Note: the PDK is modified. The flow below ran on IHP SG13G2 with a modified .lib file, in which the cells' delays, pin capacitances and power were randomly rescaled. The results are therefore not those of the original IHP SG13G2. The other PDK files (.lef, .gds, wire RC) are unchanged.

<file path="config.mk">
export PLATFORM = ihp-sg13g2
export DESIGN_NAME = task_8_deserializer_flat
export DESIGN_NICKNAME = d
export VERILOG_FILES = /design/src/rtl/task_8_deserializer_if.sv /design/src/rtl/task_8_deserializer.sv /design/src/flat_wrapper.sv
export SDC_FILE = /design/constraint.sdc
export NUM_CORES = 1
export LEC_CHECK = 0
export BUFFER_PORTS_ARGS = -buffer_cell sg13g2_buf_2
export CORE_MARGIN = 24
export CORE_UTILIZATION = 25
export CTS_CLUSTER_SIZE = 4
export DETAILED_ROUTE_END_ITERATION = 12
export HOLD_SLACK_MARGIN = 0.06
export LIB_FILES = /design/modified/sg13g2_stdcell_typ_1p20V_25C.lib
export SYNTH_ARGS = -nofsm -noshare
export SYNTH_HDL_FRONTEND = slang
export SYNTH_SLANG_ARGS = --single-unit
</file>
<file path="constraint.sdc">
create_clock -name i_clk -period 4.4 [get_ports i_clk]
set_input_delay 0 -clock i_clk [delete_from_list [all_inputs] [get_ports i_clk]]
set_output_delay 0 -clock i_clk [all_outputs]
set_load 0.05 [all_outputs]
</file>
<file path="src/rtl/task_8_deserializer_if.sv">
// task_8_deserializer_if: byte stream in, frame out with valid/ack, error and busy status
interface task_8_deserializer_if #(parameter int BYTES = 16);
  logic [7:0] i_data;
  logic i_valid;
  logic i_last;
  logic o_ready;
  logic [8*BYTES-1:0] o_data;
  logic o_valid;
  logic i_ack;
  logic o_error;
  logic o_busy;
  modport master (output i_data, i_valid, i_last, i_ack, input o_ready, o_data, o_valid, o_error, o_busy);
  modport slave (input i_data, i_valid, i_last, i_ack, output o_ready, o_data, o_valid, o_error, o_busy);
endinterface

</file>
<file path="src/rtl/task_8_deserializer.sv">
// task_8_deserializer: packs BYTES stream bytes (first byte in MSBs) into one frame held until acked.
// Define TASK_8_DESER_LEN_CHECK_EN to enforce packet length via i_last, with DRAIN and o_error.
module task_8_deserializer #(
  parameter int BYTES = 16,
  parameter int CNT_W = $clog2(BYTES)
) (
  input logic i_clk,
  input logic i_rst,
  task_8_deserializer_if.slave s
);
  localparam logic [1:0] COLLECT = 2'd0;
  localparam logic [1:0] HOLD = 2'd1;
`ifdef TASK_8_DESER_LEN_CHECK_EN
  localparam logic [1:0] DRAIN = 2'd2;
  logic error;
`endif
  localparam logic [CNT_W-1:0] LAST = CNT_W'(BYTES - 1);
  logic [1:0] state;
  logic [CNT_W-1:0] cnt;
  logic [8*BYTES-1:0] data;
  assign s.o_ready = state != HOLD;
  assign s.o_valid = state == HOLD;
  assign s.o_busy = state != COLLECT || cnt != '0;
  assign s.o_data = data;
`ifdef TASK_8_DESER_LEN_CHECK_EN
  assign s.o_error = error;
`else
  assign s.o_error = 1'b0;
`endif
  always_ff @(posedge i_clk or posedge i_rst) begin
    if (i_rst) begin
      state <= COLLECT;
      cnt <= '0;
      data <= '0;
`ifdef TASK_8_DESER_LEN_CHECK_EN
      error <= 1'b0;
`endif
    end else begin
`ifdef TASK_8_DESER_LEN_CHECK_EN
      error <= 1'b0;
`endif
      if (state == HOLD) begin
        if (s.i_ack) state <= COLLECT;
      end
`ifdef TASK_8_DESER_LEN_CHECK_EN
      else if (state == DRAIN) begin
        if (s.i_valid && s.i_last) begin
          error <= 1'b1;
          state <= COLLECT;
        end
      end
`endif
      else if (s.i_valid) begin
        data <= {data[8*BYTES-9:0], s.i_data};
`ifdef TASK_8_DESER_LEN_CHECK_EN
        cnt <= (cnt == LAST || s.i_last) ? '0 : cnt + 1'b1;
        if (cnt == LAST) state <= s.i_last ? HOLD : DRAIN;
        else if (s.i_last) error <= 1'b1;
`else
        cnt <= cnt == LAST ? '0 : cnt + 1'b1;
        if (cnt == LAST) state <= HOLD;
`endif
      end
    end
  end
endmodule

</file>
<file path="src/flat_wrapper.sv">
// flat-port wrapper written by rule: the top's interface ports become plain ports
module task_8_deserializer_flat 
#(
  parameter int BYTES = 16,
  parameter int CNT_W = $clog2(BYTES)
)
  (i_clk, i_rst, s_i_data, s_i_valid, s_i_last, s_i_ack, s_o_ready, s_o_data, s_o_valid, s_o_error, s_o_busy);
  task_8_deserializer_if #(.BYTES(BYTES)) s_i ();
  input logic i_clk;
  input logic i_rst;
  input wire logic [$bits(s_i.i_data)-1:0] s_i_data;
  input wire logic [$bits(s_i.i_valid)-1:0] s_i_valid;
  input wire logic [$bits(s_i.i_last)-1:0] s_i_last;
  input wire logic [$bits(s_i.i_ack)-1:0] s_i_ack;
  output wire logic [$bits(s_i.o_ready)-1:0] s_o_ready;
  output wire logic [$bits(s_i.o_data)-1:0] s_o_data;
  output wire logic [$bits(s_i.o_valid)-1:0] s_o_valid;
  output wire logic [$bits(s_i.o_error)-1:0] s_o_error;
  output wire logic [$bits(s_i.o_busy)-1:0] s_o_busy;
  assign s_i.i_data = s_i_data;
  assign s_i.i_valid = s_i_valid;
  assign s_i.i_last = s_i_last;
  assign s_i.i_ack = s_i_ack;
  assign s_o_ready = s_i.o_ready;
  assign s_o_data = s_i.o_data;
  assign s_o_valid = s_i.o_valid;
  assign s_o_error = s_i.o_error;
  assign s_o_busy = s_i.o_busy;
  task_8_deserializer #(.BYTES(BYTES), .CNT_W(CNT_W)) u_core (.i_clk(i_clk), .i_rst(i_rst), .s(s_i));
endmodule
</file>
<file path="ihp-sg13g2_excerpts/config.mk">
# Excerpt of ihp-sg13g2/config.mk
# The design's config.mk overrides what is set with ?=.
export DONT_USE_CELLS += \
sg13g2_lgcp_1 \
sg13g2_sighold \
sg13g2_slgcp_1 \
sg13g2_dfrbp_2
export IO_PLACER_V ?= Metal2
export IO_PLACER_H ?= Metal3
export MIN_ROUTING_LAYER    ?= Metal2
export MAX_ROUTING_LAYER    ?= Metal5
</file>
<file path="ihp-sg13g2_excerpts/tech.lef">
# Excerpt of ihp-sg13g2/lef/sg13g2_tech.lef
LAYER Metal1
  TYPE ROUTING ;
  DIRECTION HORIZONTAL ;
  PITCH 0.42 ;
  WIDTH 0.16 ;
END Metal1
LAYER Metal2
  TYPE ROUTING ;
  DIRECTION VERTICAL ;
  PITCH 0.48 ;
  WIDTH 0.20 ;
END Metal2
LAYER Metal3
  TYPE ROUTING ;
  DIRECTION HORIZONTAL ;
  PITCH 0.42 ;
  WIDTH 0.20 ;
END Metal3
LAYER Metal4
  TYPE ROUTING ;
  DIRECTION VERTICAL ;
  PITCH 0.48 ;
  WIDTH 0.20 ;
END Metal4
LAYER Metal5
  TYPE ROUTING ;
  DIRECTION HORIZONTAL ;
  PITCH 0.42 ;
  WIDTH 0.20 ;
END Metal5
# Excerpt of ihp-sg13g2/lef/sg13g2_stdcell.lef
SITE CoreSite
  CLASS CORE ;
  SIZE 0.48 BY 3.78 ;
END CoreSite
</file>
<file path="ihp-sg13g2_excerpts/setRC.tcl">
# Excerpt of ihp-sg13g2/setRC.tcl
# Resistance in kohm and capacitance in pF, per um of wire. Final timing uses extracted values instead.
set_layer_rc -layer Metal2 -resistance 2.53519E-03 -capacitance 1.69121E-04
set_layer_rc -layer Metal3 -resistance 1.54329E-03 -capacitance 1.82832E-04
set_layer_rc -layer Metal4 -resistance 6.31424E-04 -capacitance 1.66454E-04
set_layer_rc -layer Metal5 -resistance 6.84051E-04 -capacitance 8.57431E-05
set_wire_rc -signal -resistance 2.07259E-03 -capacitance 1.73072E-04
set_wire_rc -clock -resistance 2.48603E-03 -capacitance 1.44812E-04
</file>
<file path="ihp-sg13g2_excerpts/modified/cells.lib">
/* modified .lib (not the original values) */
/* Excerpt of the modified library that the flow read. Cells: for some kinds of gate, the type with
   the most total area after synthesis (run 1). Some cells of the worst setup path after synthesis
   (run 1) are included. Some of that path's arcs have their delay table, with only the index points
   near the path's slews and loads. The other tables are samples, cut to their first index points.
   Other cells, attributes and tables are omitted. */
/* /design/modified/sg13g2_stdcell_typ_1p20V_25C.lib (modified) */
library (sg13g2_stdcell_typ_1p20V_25C) {
  delay_model : table_lookup;
  capacitive_load_unit (1,pf);
  leakage_power_unit : "1pW";
  time_unit : "1ns";
  voltage_unit : "1V";
  nom_voltage : 1.2;
  power_lut_template (POWER_7x7ds1) {
    variable_1 : input_transition_time;
    variable_2 : total_output_net_capacitance;
  }
  lu_table_template (TIMING_DELAY_7x7ds1) {
    variable_1 : input_net_transition;
    variable_2 : total_output_net_capacitance;
  }
  power_lut_template (passive_POWER_7x1ds1) {
    variable_1 : input_transition_time;
  }
  cell (sg13g2_buf_4) {
    area : 14.5152;
    cell_leakage_power : 296.872;
    pin (X) {
      direction : "output";
      function : "A";
      max_capacitance : 1.2;
      timing () {
        related_pin : "A";
        timing_sense : positive_unate;
        timing_type : combinational;
        cell_rise (TIMING_DELAY_7x7ds1) {
          index_1 ("0.0186, 0.0966");
          index_2 ("0.001, 0.0936");
          values ( \
            "0.0673196, 0.139148", \
            "0.106934, 0.179886" \
          );
        }
      }
      internal_power () {
        related_pin : "A";
        rise_power (POWER_7x7ds1) {
          index_1 ("0.0186, 0.0966, 0.174");
          index_2 ("0.001, 0.0936");
          values ( \
            "0.0132745, 0.014585", \
            "0.01308, 0.013994", \
            "0.0132843, 0.0138071" \
          );
        }
      }
    }
    pin (A) {
      direction : "input";
      capacitance : 0.00318385;
    }
  }
  cell (sg13g2_dfrbpq_1) {
    area : 48.9888;
    cell_leakage_power : 265.468;
    pin (Q) {
      direction : "output";
      function : "IQ";
      max_capacitance : 0.3;
      timing () {
        related_pin : "CLK";
        timing_sense : non_unate;
        timing_type : rising_edge;
        cell_fall (TIMING_DELAY_7x7ds1) {
          index_1 ("0.0186, 0.0966, 0.174");
          index_2 ("0.039, 0.0648");
          values ( \
            "0.338786, 0.418194", \
            "0.391428, 0.470794", \
            "0.426478, 0.50582" \
          );
        }
      }
    }
    pin (CLK) {
      direction : "input";
      capacitance : 0.00249271;
      internal_power () {
        rise_power (passive_POWER_7x1ds1) {
          index_1 ("0.0186, 0.0966");
          values ( \
            "0.00872697, 0.0084218" \
          );
        }
      }
    }
    pin (D) {
      direction : "input";
      capacitance : 0.00127766;
    }
    pin (RESET_B) {
      direction : "input";
      capacitance : 0.00457799;
    }
    ff (IQ,IQN) {
      clear : "RESET_B'";
      clocked_on : "CLK";
      next_state : "D";
    }
  }
  cell (sg13g2_inv_1) {
    area : 5.4432;
    cell_leakage_power : 32.7617;
    pin (Y) {
      direction : "output";
      function : "!(A)";
      max_capacitance : 0.3;
      timing () {
        related_pin : "A";
        timing_sense : negative_unate;
        timing_type : combinational;
        cell_rise (TIMING_DELAY_7x7ds1) {
          index_1 ("0.0966, 0.174, 0.3294, 0.6408");
          index_2 ("0.039, 0.0648");
          values ( \
            "0.274024, 0.387882", \
            "0.335867, 0.454665", \
            "0.439498, 0.577649", \
            "0.59477, 0.775368" \
          );
        }
      }
    }
    pin (A) {
      direction : "input";
      capacitance : 0.00283878;
    }
  }
  cell (sg13g2_mux2_1) {
    area : 18.144;
    cell_leakage_power : 150.267;
    pin (X) {
      direction : "output";
      function : "(!S*A0)+(S*A1)";
      max_capacitance : 0.3;
      timing () {
        related_pin : "A0";
        timing_sense : positive_unate;
        timing_type : combinational;
        cell_rise (TIMING_DELAY_7x7ds1) {
          index_1 ("0.0186, 0.0966");
          index_2 ("0.001, 0.0234, 0.039");
          values ( \
            "0.0839835, 0.159055, 0.206242", \
            "0.121735, 0.19716, 0.24445" \
          );
        }
      }
      internal_power () {
        related_pin : "S";
        rise_power (POWER_7x7ds1) {
          index_1 ("0.0186, 0.0966, 0.174");
          index_2 ("0.001, 0.0234, 0.039");
          values ( \
            "0.00889523, 0.00926822, 0.00929517", \
            "0.00880572, 0.0091598, 0.00921703", \
            "0.00877515, 0.00905984, 0.0091202" \
          );
        }
      }
    }
    pin (A0) {
      direction : "input";
      capacitance : 0.00278055;
    }
    pin (A1) {
      direction : "input";
      capacitance : 0.00288461;
    }
    pin (S) {
      direction : "input";
      capacitance : 0.00505031;
    }
  }
  cell (sg13g2_nand3_1) {
    area : 9.072;
    cell_leakage_power : 84.5693;
    pin (Y) {
      direction : "output";
      function : "!(A*B*C)";
      max_capacitance : 0.3;
      timing () {
        related_pin : "A";
        timing_sense : negative_unate;
        timing_type : combinational;
        cell_fall (TIMING_DELAY_7x7ds1) {
          index_1 ("0.174, 0.3294, 0.6408");
          index_2 ("0.0234, 0.039, 0.0648");
          values ( \
            "0.277562, 0.382551, 0.552239", \
            "0.342328, 0.457736, 0.633445", \
            "0.441858, 0.579988, 0.77939" \
          );
        }
      }
    }
    pin (A) {
      direction : "input";
      capacitance : 0.00267819;
    }
    pin (B) {
      direction : "input";
      capacitance : 0.00279883;
    }
    pin (C) {
      direction : "input";
      capacitance : 0.00277063;
    }
  }
  cell (sg13g2_nor2b_2) {
    area : 12.7008;
    cell_leakage_power : 96.3736;
    pin (Y) {
      direction : "output";
      function : "!(A+!B_N)";
      max_capacitance : 0.6;
      timing () {
        related_pin : "A";
        timing_sense : negative_unate;
        timing_type : combinational;
        cell_rise (TIMING_DELAY_7x7ds1) {
          index_1 ("0.0186, 0.0966");
          index_2 ("0.001, 0.0468, 0.078");
          values ( \
            "0.0325652, 0.176933, 0.272518", \
            "0.0543836, 0.214378, 0.31011" \
          );
        }
      }
    }
    pin (A) {
      direction : "input";
      capacitance : 0.0055015;
    }
    pin (B_N) {
      direction : "input";
      capacitance : 0.00260006;
    }
  }
  cell (sg13g2_o21ai_1) {
    area : 9.072;
    cell_leakage_power : 65.8528;
    pin (Y) {
      direction : "output";
      function : "!((A1+A2)*B1)";
      max_capacitance : 0.3;
      timing () {
        related_pin : "A1";
        timing_sense : negative_unate;
        timing_type : combinational;
        cell_rise (TIMING_DELAY_7x7ds1) {
          index_1 ("0.0186, 0.0966");
          index_2 ("0.001, 0.0234, 0.039");
          values ( \
            "0.0634994, 0.212446, 0.314435", \
            "0.0905809, 0.24323, 0.345488" \
          );
        }
      }
    }
    pin (A1) {
      direction : "input";
      capacitance : 0.00306811;
    }
    pin (A2) {
      direction : "input";
      capacitance : 0.00303995;
    }
    pin (B1) {
      direction : "input";
      capacitance : 0.00292076;
    }
  }
  cell (sg13g2_tielo) {
    area : 7.2576;
    cell_leakage_power : 27.1886;
    pin (L_LO) {
      direction : "output";
      function : "0";
    }
  }
  cell (sg13g2_xnor2_1) {
    area : 14.5152;
    cell_leakage_power : 155.814;
    pin (Y) {
      direction : "output";
      function : "!(A^B)";
      max_capacitance : 0.3;
      timing () {
        related_pin : "A";
        timing_sense : non_unate;
        timing_type : combinational;
        cell_rise (TIMING_DELAY_7x7ds1) {
          index_1 ("0.0186, 0.0966, 0.174");
          index_2 ("0.001, 0.0234");
          values ( \
            "0.0641874, 0.21997", \
            "0.0966866, 0.257928", \
            "0.116876, 0.290713" \
          );
        }
      }
    }
    pin (A) {
      direction : "input";
      capacitance : 0.00539692;
    }
    pin (B) {
      direction : "input";
      capacitance : 0.00488478;
    }
  }
}
</file>
Results with the modified .lib:
**Cells and area after synthesis (run 1), for the excerpt's cell types**

Cells by type:

| library cell | count | area of all instances (um^2) |
|---|---|---|
| dfrbpq_1 | 133 | 6515.5 |
| mux2_1 | 128 | 2322.4 |
| buf_4 | 8 | 116.1 |
| xnor2_1 | 3 | 43.5 |
| nand3_1 | 2 | 18.1 |
| inv_1 | 3 | 16.3 |
| nor2b_2 | 1 | 12.7 |
| o21ai_1 | 1 | 9.1 |
| tielo | 1 | 7.3 |
| other types (8) | 13 | 150.6 |
| total | 293 | 9211.7 |

**Cell delays on the worst setup path before layout (run 1)**

Ideal clock, no wire load.

- Path type: reg-to-output
- Launch clock arrival: 0.0000 ns

Arc by arc:

| library cell | timing arc | transitions | input transition (ns) | fanout | load (pF) | arc delay (ns) | arrival at the output (ns) |
|---|---|---|---|---|---|---|---|
| dfrbpq_1 | CLK -> Q | rise -> fall | 0.0000 | 4 | 0.0608 | 0.3935 | 0.3935 |
| inv_1 | A -> Y | fall -> rise | 0.2644 | 2 | 0.0527 | 0.4653 | 0.8587 |
| nand3_1 | A -> Y | rise -> fall | 0.4034 | 1 | 0.0500 | 0.5641 | 1.4228 |

- Arrival time: 1.4228 ns
- Data required time: 4.4000 ns
- Slack: 2.9772 ns

Results with the modified .lib:
==> results of run 1 <==
==> state kept, by name (all words and copies together) (netlist names) <==
register / count
u_core.s.o_data: 128
u_core.state: 1
u_core.cnt: 4
==> final cells by class <==
| class | instances | area, µm² |
|---|---|---|
| clock buffers | 49 | 1504 |
| clock inverters | 5 | 27.22 |
| fillers | 2213 | 23920 |
| inverters | 3 | 16.33 |
| multi-input cells | 140 | 2457 |
| flip-flops and latches | 133 | 6516 |
| tie cells | 1 | 7.258 |
| repair buffers | 195 | 1755 |
==> synth_stat cells <==
library cell / instances
xor2_1: 1
nand2b_1: 1
nand4_1: 1
nor3_1: 1
o21ai_1: 1
tielo: 1
nand3_1: 2
buf_4: 8
nor2b_2: 1
nand2_1: 1
buf_1: 1
dfrbpq_1: 133
mux2_1: 128
buf_2: 5
inv_1: 3
buf_8: 2
xnor2_1: 3
==> what timing repair did <==
action                                 in CTS  in global routing
resized for setup                           0                  0
hold buffers                                9                  0
endpoints found under the hold margin       9                  0
==> logic make-up after synthesis <==
logic type                after synthesis  share of synthesized area [%]
AOI/OAI and AO/OA                       1                        0.09848
xor gates and xnor gates                4                         0.6303
buffers and inverters                  19                          2.521
DFF                                   133                          70.73
muxes                                 128                          25.21
other                                   1                        0.07879
and+or+nand+nor                         7                         0.7288
==> routing by layer <==
metal   vias up  track usage [%]
Metal1     1607                -
Metal3        4            7.717
Metal5        -                0
Metal4        0                0
Metal2     1385            9.576
==> critical path, cell delays in order, from the launching register on <==
cell	delay, ps
dfrbpq_1	270
nor2b_2	180
buf_1	210
buf_1	270
buf_1	220
buf_1	200
buf_1	190
mux2_1	210
==> power by group through the flow <==
stage	clock network, mW	logic, mW	registers, mW
after floorplan	0	0.432	3.05
after global placement	0	1.79	2.19
after detailed placement	0	1.80	2.22
after CTS	1.22	1.81	2.22
after global routing	1.28	1.87	2.27
final	1.20	1.78	2.20
==> metrics by stage <==
stage          total power [mW]  cells  setup slack (ps)  area [µm²]  util [%]
2_1_floorplan             3.478    293             665.0        9212         -
3_3_place_gp              3.988    463              2463       10600     29.29
3_5_place_dp              4.025    463              2431       10600     29.29
4_1_cts                   5.248    526              2422       12280     33.93
5_1_grt                   5.423    526              2275       12280     33.93
6_report                  5.181    526              2474       12280     33.93
==> final timing paths <==
kind,endpoint,from
min in group asynchronous,u_core.s.o_data[122]$_DFFE_PP0P_,i_rst
worst min-delay path,u_core.s.o_data[63]$_DFFE_PP0P_,s_i_valid
max in group asynchronous,u_core.s.o_data[19]$_DFFE_PP0P_,i_rst
worst max register to register,u_core.s.o_data[49]$_DFFE_PP0P_,u_core.state[0]$_DFFE_PP0P_
worst max-delay path,u_core.s.o_data[49]$_DFFE_PP0P_,u_core.state[0]$_DFFE_PP0P_
worst min register to register,u_core.cnt[3]$_DFFE_PP0P_,u_core.cnt[3]$_DFFE_PP0P_
==> results.py, run 1 <==
metrics = {
    "route": {
        "wl_metal2_mm": 9.354,
        "wl_per_cell_um": 34.96,
        "dr.pass1.iters": 3,
        "vias_per_cell": 5.696,
        "drt_wl_total_mm": 18.39,
        "remaining_drc_errors": 0,
        "highest_layer": "Metal4",
        "wl_metal3_mm": 9.030,
        "vias": 2996,
        "ant_nets": 0,
        "drt-initial-drc-count": 98,
        "wl_metal4_um": 5,
    },
    "synth": {
        "synth_cells": 293,
        "syn_area_mm2": 0.009212,
        "ys_ff_latch": 133,
        "syn_avg_cell_area_um2": 31.44,
        "synth.area.top_cells": "dfrbpq_1, mux2_1, buf_4",
        "yosysTopAreaCellShare_pct": 70.73,
        "ys_types": 17,
        "yosysWarnings": 1,
        "yosysTopAreaCell": "dfrbpq_1",
        "syn-num-nets": 306,
        "ys_seq_area_share_pct": 70.73,
    },
    "final_layout": {
        "mostFrequentLayoutCells": "buf_2, dfrbpq_1, mux2_1, buf_1, buf_8",
        "syn_to_final_growth_pct": 33.33,
        "final_nets": 536,
        "drive_above_1_share_pct": 36.50,
        "antenna_cells": 0,
        "layout_commonest_cell": "buf_2",
    },
    "clock_tree": {
        "cts_buffer_depth": 3,
        "clockRootBuffer": "buf_8",
        "clock_latency_ps": 320,
        "postCtsSetupRepairBufs": 0,
        "clkTransAtPathRegs_ps": 20,
        "cts_buffers": 49,
        "cts.sink_count": 133,
        "cts_tree": "done",
        "htreeDepth": 5,
    },
    "die": {
        "core-area_mm2": 0.03620,
        "start_util_pct": 25.45,
        "dieWidth_um": 240.0,
        "die_area_mm2": 0.05758,
        "n_tap_cell": 0,
        "num_rows": 50,
        "die_h_um": 240.0,
        "io_pins": 145,
    },
    "status": {
        "status": "complete, but fails checks",
        "violations": "max-fanout violations",
    },
    "pwr": {
        "p_per_area_mw_per_mm2": 421.9,
        "p_leak_nw": 795.8,
        "clkPwrFrac_pct": 23.1,
        "p_sw_share_pct": 37.08,
        "combPwrFrac_pct": 34.4,
        "vdd_drop_max_uv": 6630,
        "internal_power_mw": 3.259,
        "power_frac_seq_pct": 42.5,
        "power_switching_mw": 1.921,
    },
    "timing": {
        "grt_setup_unrepaired": "no",
        "min_period_over_period_pct": 43.77,
        "skew_ps": 4.070,
        "hold_viol": 0,
        "worst_slew_pin_slew_ps": 303.9,
        "drv_fanout": 1,
        "hold_ws_ps": 65.93,
        "setup_viol": 0,
        "max_freq_mhz": 519.3,
        "finalCriticalPeriod_ps": 1926,
        "relSlewSlack_pct": 87.88,
        "fin_tns_setup_ps": 0,
        "maxSlewViolCount": 0,
    },
    "global_route": {
        "grtUsageTotal_pct": 4.284,
        "grt-ovfl-total": 0,
        "grt_max_degree": 17,
        "antenna_found_initial": 0,
        "grt_pass1_vias": 3475,
        "grt_pass1_wl_mm": 27.53,
    },
    "placed_design": {
        "place_hpwl_mm": 14.25,
        "gp_congestion": 0.5823,
        "portBuffers": 142,
    },
    "setup_path": {
        "crit_fanout": 8,
        "worst-setup-path-type": "flip-flop to flip-flop",
        "arrival_ps": 2070,
        "cp-start-kind": "flip-flop",
        "worstPathRequired_ps": 4550,
        "r2r_cells": 7,
        "end_kind": "flip-flop",
        "timing.reg2reg.setup_slack_ps": 2470,
    },
    "min_path": {
        "min_path_type": "input pin to flip-flop",
        "hold_depth": 3,
    },
    "flow_run": {
        "maxCapViolCount": 0,
    },
}
No activity file was read; power rests on OpenSTA's default activity.
==> run 2: changes to the inputs <==
==> constraint.sdc (replaced) <==
create_clock -name i_clk -period 1.9 [get_ports i_clk]
set_input_delay 0 -clock i_clk [delete_from_list [all_inputs] [get_ports i_clk]]
set_output_delay 0 -clock i_clk [all_outputs]
set_load 0.05 [all_outputs]
Results with the modified .lib:
==> results.py, run 2 (synthesis gave the netlist of run 1 again) <==
metrics = {
    "timing": {
        "finalCriticalPeriod_ps": 1457,
        "setup_viol": 0,
        "grt_setup_unrepaired": "no",
        "relSlewSlack_pct": 88.92,
        "min_period_over_period_pct": 76.69,
        "drv_fanout": 1,
        "hold_viol": 0,
        "max_freq_mhz": 686.3,
        "fin_tns_setup_ps": 0,
        "maxSlewViolCount": 0,
        "worst_slew_pin_slew_ps": 277.9,
        "skew_ps": 5.156,
    },
    "pwr": {
        "power_switching_mw": 4.456,
        "vdd_drop_max_uv": 7760,
        "power_frac_seq_pct": 42.5,
        "clkPwrFrac_pct": 23.1,
        "p_per_area_mw_per_mm2": 973.0,
        "internal_power_mw": 7.555,
        "power_mw": 12.01,
        "p_leak_nw": 794.3,
        "combPwrFrac_pct": 34.4,
        "p_sw_share_pct": 37.09,
    },
    "final_layout": {
        "design_area_mm2": 0.01235,
        "finish.utilization_pct": 34.11,
        "multi_input_area_mm2": 0.002457,
        "n_fill_cell": 2220,
        "regArea_mm2": 0.006516,
        "largest_reg_flops": 128,
        "antenna_cells": 0,
        "final_nets": 541,
        "layout_commonest_cell": "buf_2",
        "mostFrequentLayoutCells": "buf_2, dfrbpq_1, mux2_1, buf_1, buf_8",
        "drive_above_1_share_pct": 37.66,
        "syn_to_final_growth_pct": 34.02,
    },
    "route": {
        "vias_per_cell": 5.701,
        "wl_metal4_um": 6,
        "ant_nets": 0,
        "dr.pass1.iters": 4,
        "vias": 3027,
        "drt-initial-drc-count": 134,
        "wl_per_cell_um": 35.91,
        "wl_metal3_mm": 9.312,
        "remaining_drc_errors": 0,
        "drt_wl_total_mm": 19.07,
        "wl_metal2_mm": 9.750,
    },
    "global_route": {
        "grt-ovfl-total": 0,
        "grtUsageTotal_pct": 4.403,
        "grt_pass1_vias": 3445,
        "antenna_found_initial": 0,
        "grt_max_degree": 17,
        "grt_pass1_wl_mm": 28.27,
    },
    "status": {
        "status": "complete, but fails checks",
        "violations": "max-fanout violations",
    },
    "clock_tree": {
        "htreeDepth": 5,
        "cts_buffer_depth": 3,
        "cts.sink_count": 133,
        "hold_buffers": 10,
        "clockRootBuffer": "buf_8",
        "post_cts_resized": 0,
        "cts_tree": "done",
        "clock_latency_ps": 320,
        "cts_buffers": 49,
        "clkTransAtPathRegs_ps": 20,
        "postCtsSetupRepairBufs": 0,
    },
    "setup_path": {
        "cp_common_cell": "buf_1",
        "timing.reg2reg.setup_slack_ps": 440,
        "worst-setup-path-type": "flip-flop to flip-flop",
        "end_kind": "flip-flop",
        "slowest_delay_ps": 300,
        "r2r_cells": 4,
        "arrival_ps": 1610,
        "cpMaxStageDelayCell": "dfrbpq_1",
        "crit_fanout": 8,
        "worstPathRequired_ps": 2050,
        "crit_path_cell_trace": "nor2b_2 -> buf_1 -> buf_1 -> mux2_1",
        "timing.rr.start": "u_core.state[0]$_DFFE_PP0P_",
        "r2r-end": "u_core.s.o_data[111]$_DFFE_PP0P_",
        "cp-start-kind": "flip-flop",
    },
    "die": {
        "n_tap_cell": 0,
        "dieWidth_um": 240.0,
        "io_pins": 145,
        "core-area_mm2": 0.03620,
        "num_rows": 50,
        "die_h_um": 240.0,
        "die_area_mm2": 0.05758,
        "start_util_pct": 25.45,
    },
    "placed_design": {
        "gp_congestion": 0.5676,
        "place_hpwl_mm": 14.64,
        "portBuffers": 142,
        "postPlaceCellArea_mm2": 0.01065,
    },
    "flow_run": {
        "maxCapViolCount": 0,
    },
    "min_path": {
        "min_path_type": "input pin to flip-flop",
        "min_to": "u_core.s.o_data[47]$_DFFE_PP0P_",
        "hp-start": "s_i_valid",
        "hold_depth": 3,
    },
}
## run 2: per-layer routing
metal	global-route usage [%]	share of wire [%]	vias up
Metal1	-	-	1616
Metal2	9.989	51	1407
Metal3	7.817	49	4
Metal4	0	0.031	0
Metal5	0	0	-
## run 2: cell type report
| class | count | share of cell area (%) |
|---|---|---|
| repair buffers | 200 | 14.68 |
| clock inverters | 5 | 0.2205 |
| inverters | 3 | 0.1764 |
| tie cells | 1 | 0.05879 |
| flip-flops and latches | 133 | 52.78 |
| multi-input cells | 140 | 19.90 |
| clock buffers | 49 | 12.18 |
## run 2: worst max-delay path by stage
| stage | startpoint | depth (start not counted) | to | slack, ps |
|---|---|---|---|---|
| after floorplan | u_core.state[0]$_DFFE_PP0P_ | 2 | s_o_busy | 480 |
| after global placement | u_core.state[0]$_DFFE_PP0P_ | 4 | u_core.s.o_data[117]$_DFFE_PP0P_ | 440 |
| after detailed placement | u_core.state[0]$_DFFE_PP0P_ | 4 | u_core.s.o_data[111]$_DFFE_PP0P_ | 410 |
| after CTS | u_core.state[0]$_DFFE_PP0P_ | 4 | u_core.s.o_data[111]$_DFFE_PP0P_ | 400 |
| after global routing | u_core.state[0]$_DFFE_PP0P_ | 4 | u_core.s.o_data[111]$_DFFE_PP0P_ | 310 |
| final | u_core.state[0]$_DFFE_PP0P_ | 4 | u_core.s.o_data[111]$_DFFE_PP0P_ | 440 |
## run 2: worst max-delay path, delay by kind of cell (launching register included)
| family | cells | cell delay [ps] |
|---|---|---|
| buffers and inverters | 2 | 500 |
| DFF | 1 | 300 |
| and+or+nand+nor | 1 | 260 |
| muxes | 1 | 230 |
## run 2: power by group through the flow
| stage | combinational, mW | sequential [mW] | clock, mW |
|---|---|---|---|
| 3_3_place_gp | 4.17 | 5.09 | 0 |
| 5_1_grt | 4.34 | 5.28 | 2.97 |
| 3_5_place_dp | 4.19 | 5.16 | 0 |
| 2_1_floorplan | 1.00 | 7.02 | 0 |
| 4_1_cts | 4.21 | 5.15 | 2.82 |
| 6_report | 4.13 | 5.11 | 2.77 |
## run 2: per-stage QoR
stage / std cells / hold slack [ps] / worst slack (ps)
2_1_floorplan: 293 / 141.4 / 477.2
3_3_place_gp: 467 / 217.8 / 443.8
3_5_place_dp: 467 / 216.1 / 406.1
4_1_cts: 531 / 114.5 / 396.3
5_1_grt: 531 / 125.9 / 312.0
6_report: 531 / 104.1 / 443.0
==> run 3: changes to the inputs <==
==> constraint.sdc (replaced) <==
create_clock -name i_clk -period 1.5 [get_ports i_clk]
set_input_delay 0 -clock i_clk [delete_from_list [all_inputs] [get_ports i_clk]]
set_output_delay 0 -clock i_clk [all_outputs]
set_load 0.05 [all_outputs]
Results with the modified .lib:
==> results.py, run 3 (synthesis gave the netlist of run 1 again) <==
metrics = {
    "timing": {
        "hold_viol": 0,
        "fin_tns_setup_ps": 0,
        "hold_ws_ps": 138.7,
        "skew_ps": 4.503,
        "min_period_over_period_pct": 81.27,
        "drv_fanout": 1,
        "finalCriticalPeriod_ps": 1219,
        "relSlewSlack_pct": 91.55,
        "setup_viol": 0,
        "worst_slew_pin_slew_ps": 212.0,
        "grt_setup_unrepaired": "no",
        "maxSlewViolCount": 0,
        "max_freq_mhz": 820.3,
    },
    "pwr": {
        "combPwrFrac_pct": 34.5,
        "p_leak_nw": 791.1,
        "power_frac_seq_pct": 42.5,
        "p_per_area_mw_per_mm2": 1234,
        "power_mw": 15.24,
        "clkPwrFrac_pct": 23.1,
        "vdd_drop_max_uv": 14020,
        "p_sw_share_pct": 37.17,
        "power_switching_mw": 5.663,
        "internal_power_mw": 9.573,
    },
    "clock_tree": {
        "post_cts_resized": 0,
        "clkTransAtPathRegs_ps": 20,
        "cts_buffer_depth": 3,
        "clock_latency_ps": 320,
        "cts_tree": "done",
        "cts.sink_count": 133,
        "cts_buffers": 49,
        "htreeDepth": 5,
        "postCtsSetupRepairBufs": 0,
        "clockRootBuffer": "buf_8",
    },
    "global_route": {
        "grt_pass1_wl_mm": 28.17,
        "grt_pass1_vias": 3534,
        "gr-usage-metal2_pct": 9.666,
        "metal3_usage_pct": 8.041,
        "grtUsageTotal_pct": 4.395,
        "grt_max_degree": 17,
        "grt_busiest_layer": "Metal2",
        "grt-ovfl-total": 0,
        "grtUsagemetal4_pct": 0,
        "antenna_found_initial": 0,
    },
    "final_layout": {
        "mostFrequentLayoutCells": "buf_2, dfrbpq_1, mux2_1, buf_1, buf_8",
        "final_nets": 542,
        "n_fill_cell": 2241,
        "multi_input_area_mm2": 0.002457,
        "antenna_cells": 0,
        "regArea_mm2": 0.006516,
        "syn_to_final_growth_pct": 34.06,
        "largest_reg_flops": 128,
        "design_area_mm2": 0.01235,
        "drive_above_1_share_pct": 38.16,
        "layout_commonest_cell": "buf_2",
    },
    "setup_path": {
        "end_kind": "flip-flop",
        "worst-setup-path-type": "flip-flop to flip-flop",
        "worstPathRequired_ps": 1650,
        "crit_fanout": 8,
        "arrival_ps": 1370,
        "cp-start-kind": "flip-flop",
    },
    "status": {
        "status": "complete, but fails checks",
        "violations": "max-fanout violations",
    },
    "route": {
        "vias_per_cell": 5.673,
        "drt_wl_total_mm": 18.90,
        "ant_nets": 0,
        "remaining_drc_errors": 0,
        "drt-initial-drc-count": 93,
        "dr.pass1.iters": 4,
        "vias": 3018,
        "wl_per_cell_um": 35.53,
    },
    "die": {
        "core-area_mm2": 0.03620,
        "start_util_pct": 25.45,
        "num_rows": 50,
        "die_h_um": 240.0,
        "n_tap_cell": 0,
        "die_area_mm2": 0.05758,
        "dieWidth_um": 240.0,
        "io_pins": 145,
    },
    "placed_design": {
        "gp_congestion": 0.5748,
        "portBuffers": 142,
        "place_hpwl_mm": 14.70,
        "postPlaceCellArea_mm2": 0.01067,
    },
    "flow_run": {
        "maxCapViolCount": 0,
    },
    "min_path": {
        "min_path_type": "input pin to async pin",
    },
}
[run 3: cell count changes in the layout (fill, tap and decap cells not counted)]
| cell | before | now |
|---|---|---|
| buf_1 | 41 | 40 |
| buf_2 | 149 | 152 |
| dlygate4sd3_1 | 10 | 9 |
[run 3: stage by stage]
step | utilization [%] | setup slack, ps | instances
floorplan | - | 77.16 | 293
global placement | 29.48 | 265.9 | 469
detailed placement | 29.48 | 247.6 | 469
CTS | 34.12 | 248.1 | 532
global route | 34.12 | 146.5 | 532
finish | 34.12 | 280.9 | 532
[run 3: per-layer routing]
| metal | vias to the layer above | wire length [µm] |
|---|---|---|
| Metal4 | 0 | 4 |
| Metal3 | 4 | 9564 |
| Metal2 | 1393 | 9334 |
| Metal1 | 1621 | - |
| Metal5 | - | 0 |
[run 3: layout make-up]
cell class | instances | area share (%)
tie | 1 | 0.05877
timing repair buffer | 201 | 14.71
clock buffer | 49 | 12.18
multi-input combinational | 140 | 19.89
sequential | 133 | 52.76
inverter | 3 | 0.1763
clock inverter | 5 | 0.2204
[run 3: power by group through the flow]
stage	clock network, mW	registers, mW	logic (mW)
finish	3.51	6.47	5.25
global route	3.74	6.68	5.52
CTS	3.57	6.52	5.33
detailed placement	0	6.54	5.31
global placement	0	6.45	5.28
floorplan	0	8.89	1.27
[run 3: worst max-delay path, cell delays in order (launching register included)]
cell,delay (ps)
dfrbpq_1,290
nor2b_2,70
buf_2,120
buf_1,190
buf_1,180
mux2_1,200
[run 3: final timing paths]
| kind | depth (start not counted) | startpoint | slack (ps) | endpoint |
|---|---|---|---|---|
| setup / recovery | 5 | u_core.state[0]$_DFFE_PP0P_ | 280 | u_core.s.o_data[100]$_DFFE_PP0P_ |
| hold / removal | 3 | i_rst | 140 | u_core.s.o_data[38]$_DFFE_PP0P_ |
| hold reg to reg | 1 | u_core.cnt[3]$_DFFE_PP0P_ | 390 | u_core.cnt[3]$_DFFE_PP0P_ |
| min in group i_clk | 4 | s_i_valid | 160 | u_core.s.o_data[60]$_DFFE_PP0P_ |
| setup reg to reg | 5 | u_core.state[0]$_DFFE_PP0P_ | 280 | u_core.s.o_data[100]$_DFFE_PP0P_ |
| max in group asynchronous | 5 | i_rst | 940 | u_core.s.o_data[72]$_DFFE_PP0P_ |
[run 3: repair_timing]
item / CTS / global route
setup endpoints to repair: 0 / 0
hold buffers: 9 / 0
endpoints found under the hold margin: 9 / 0
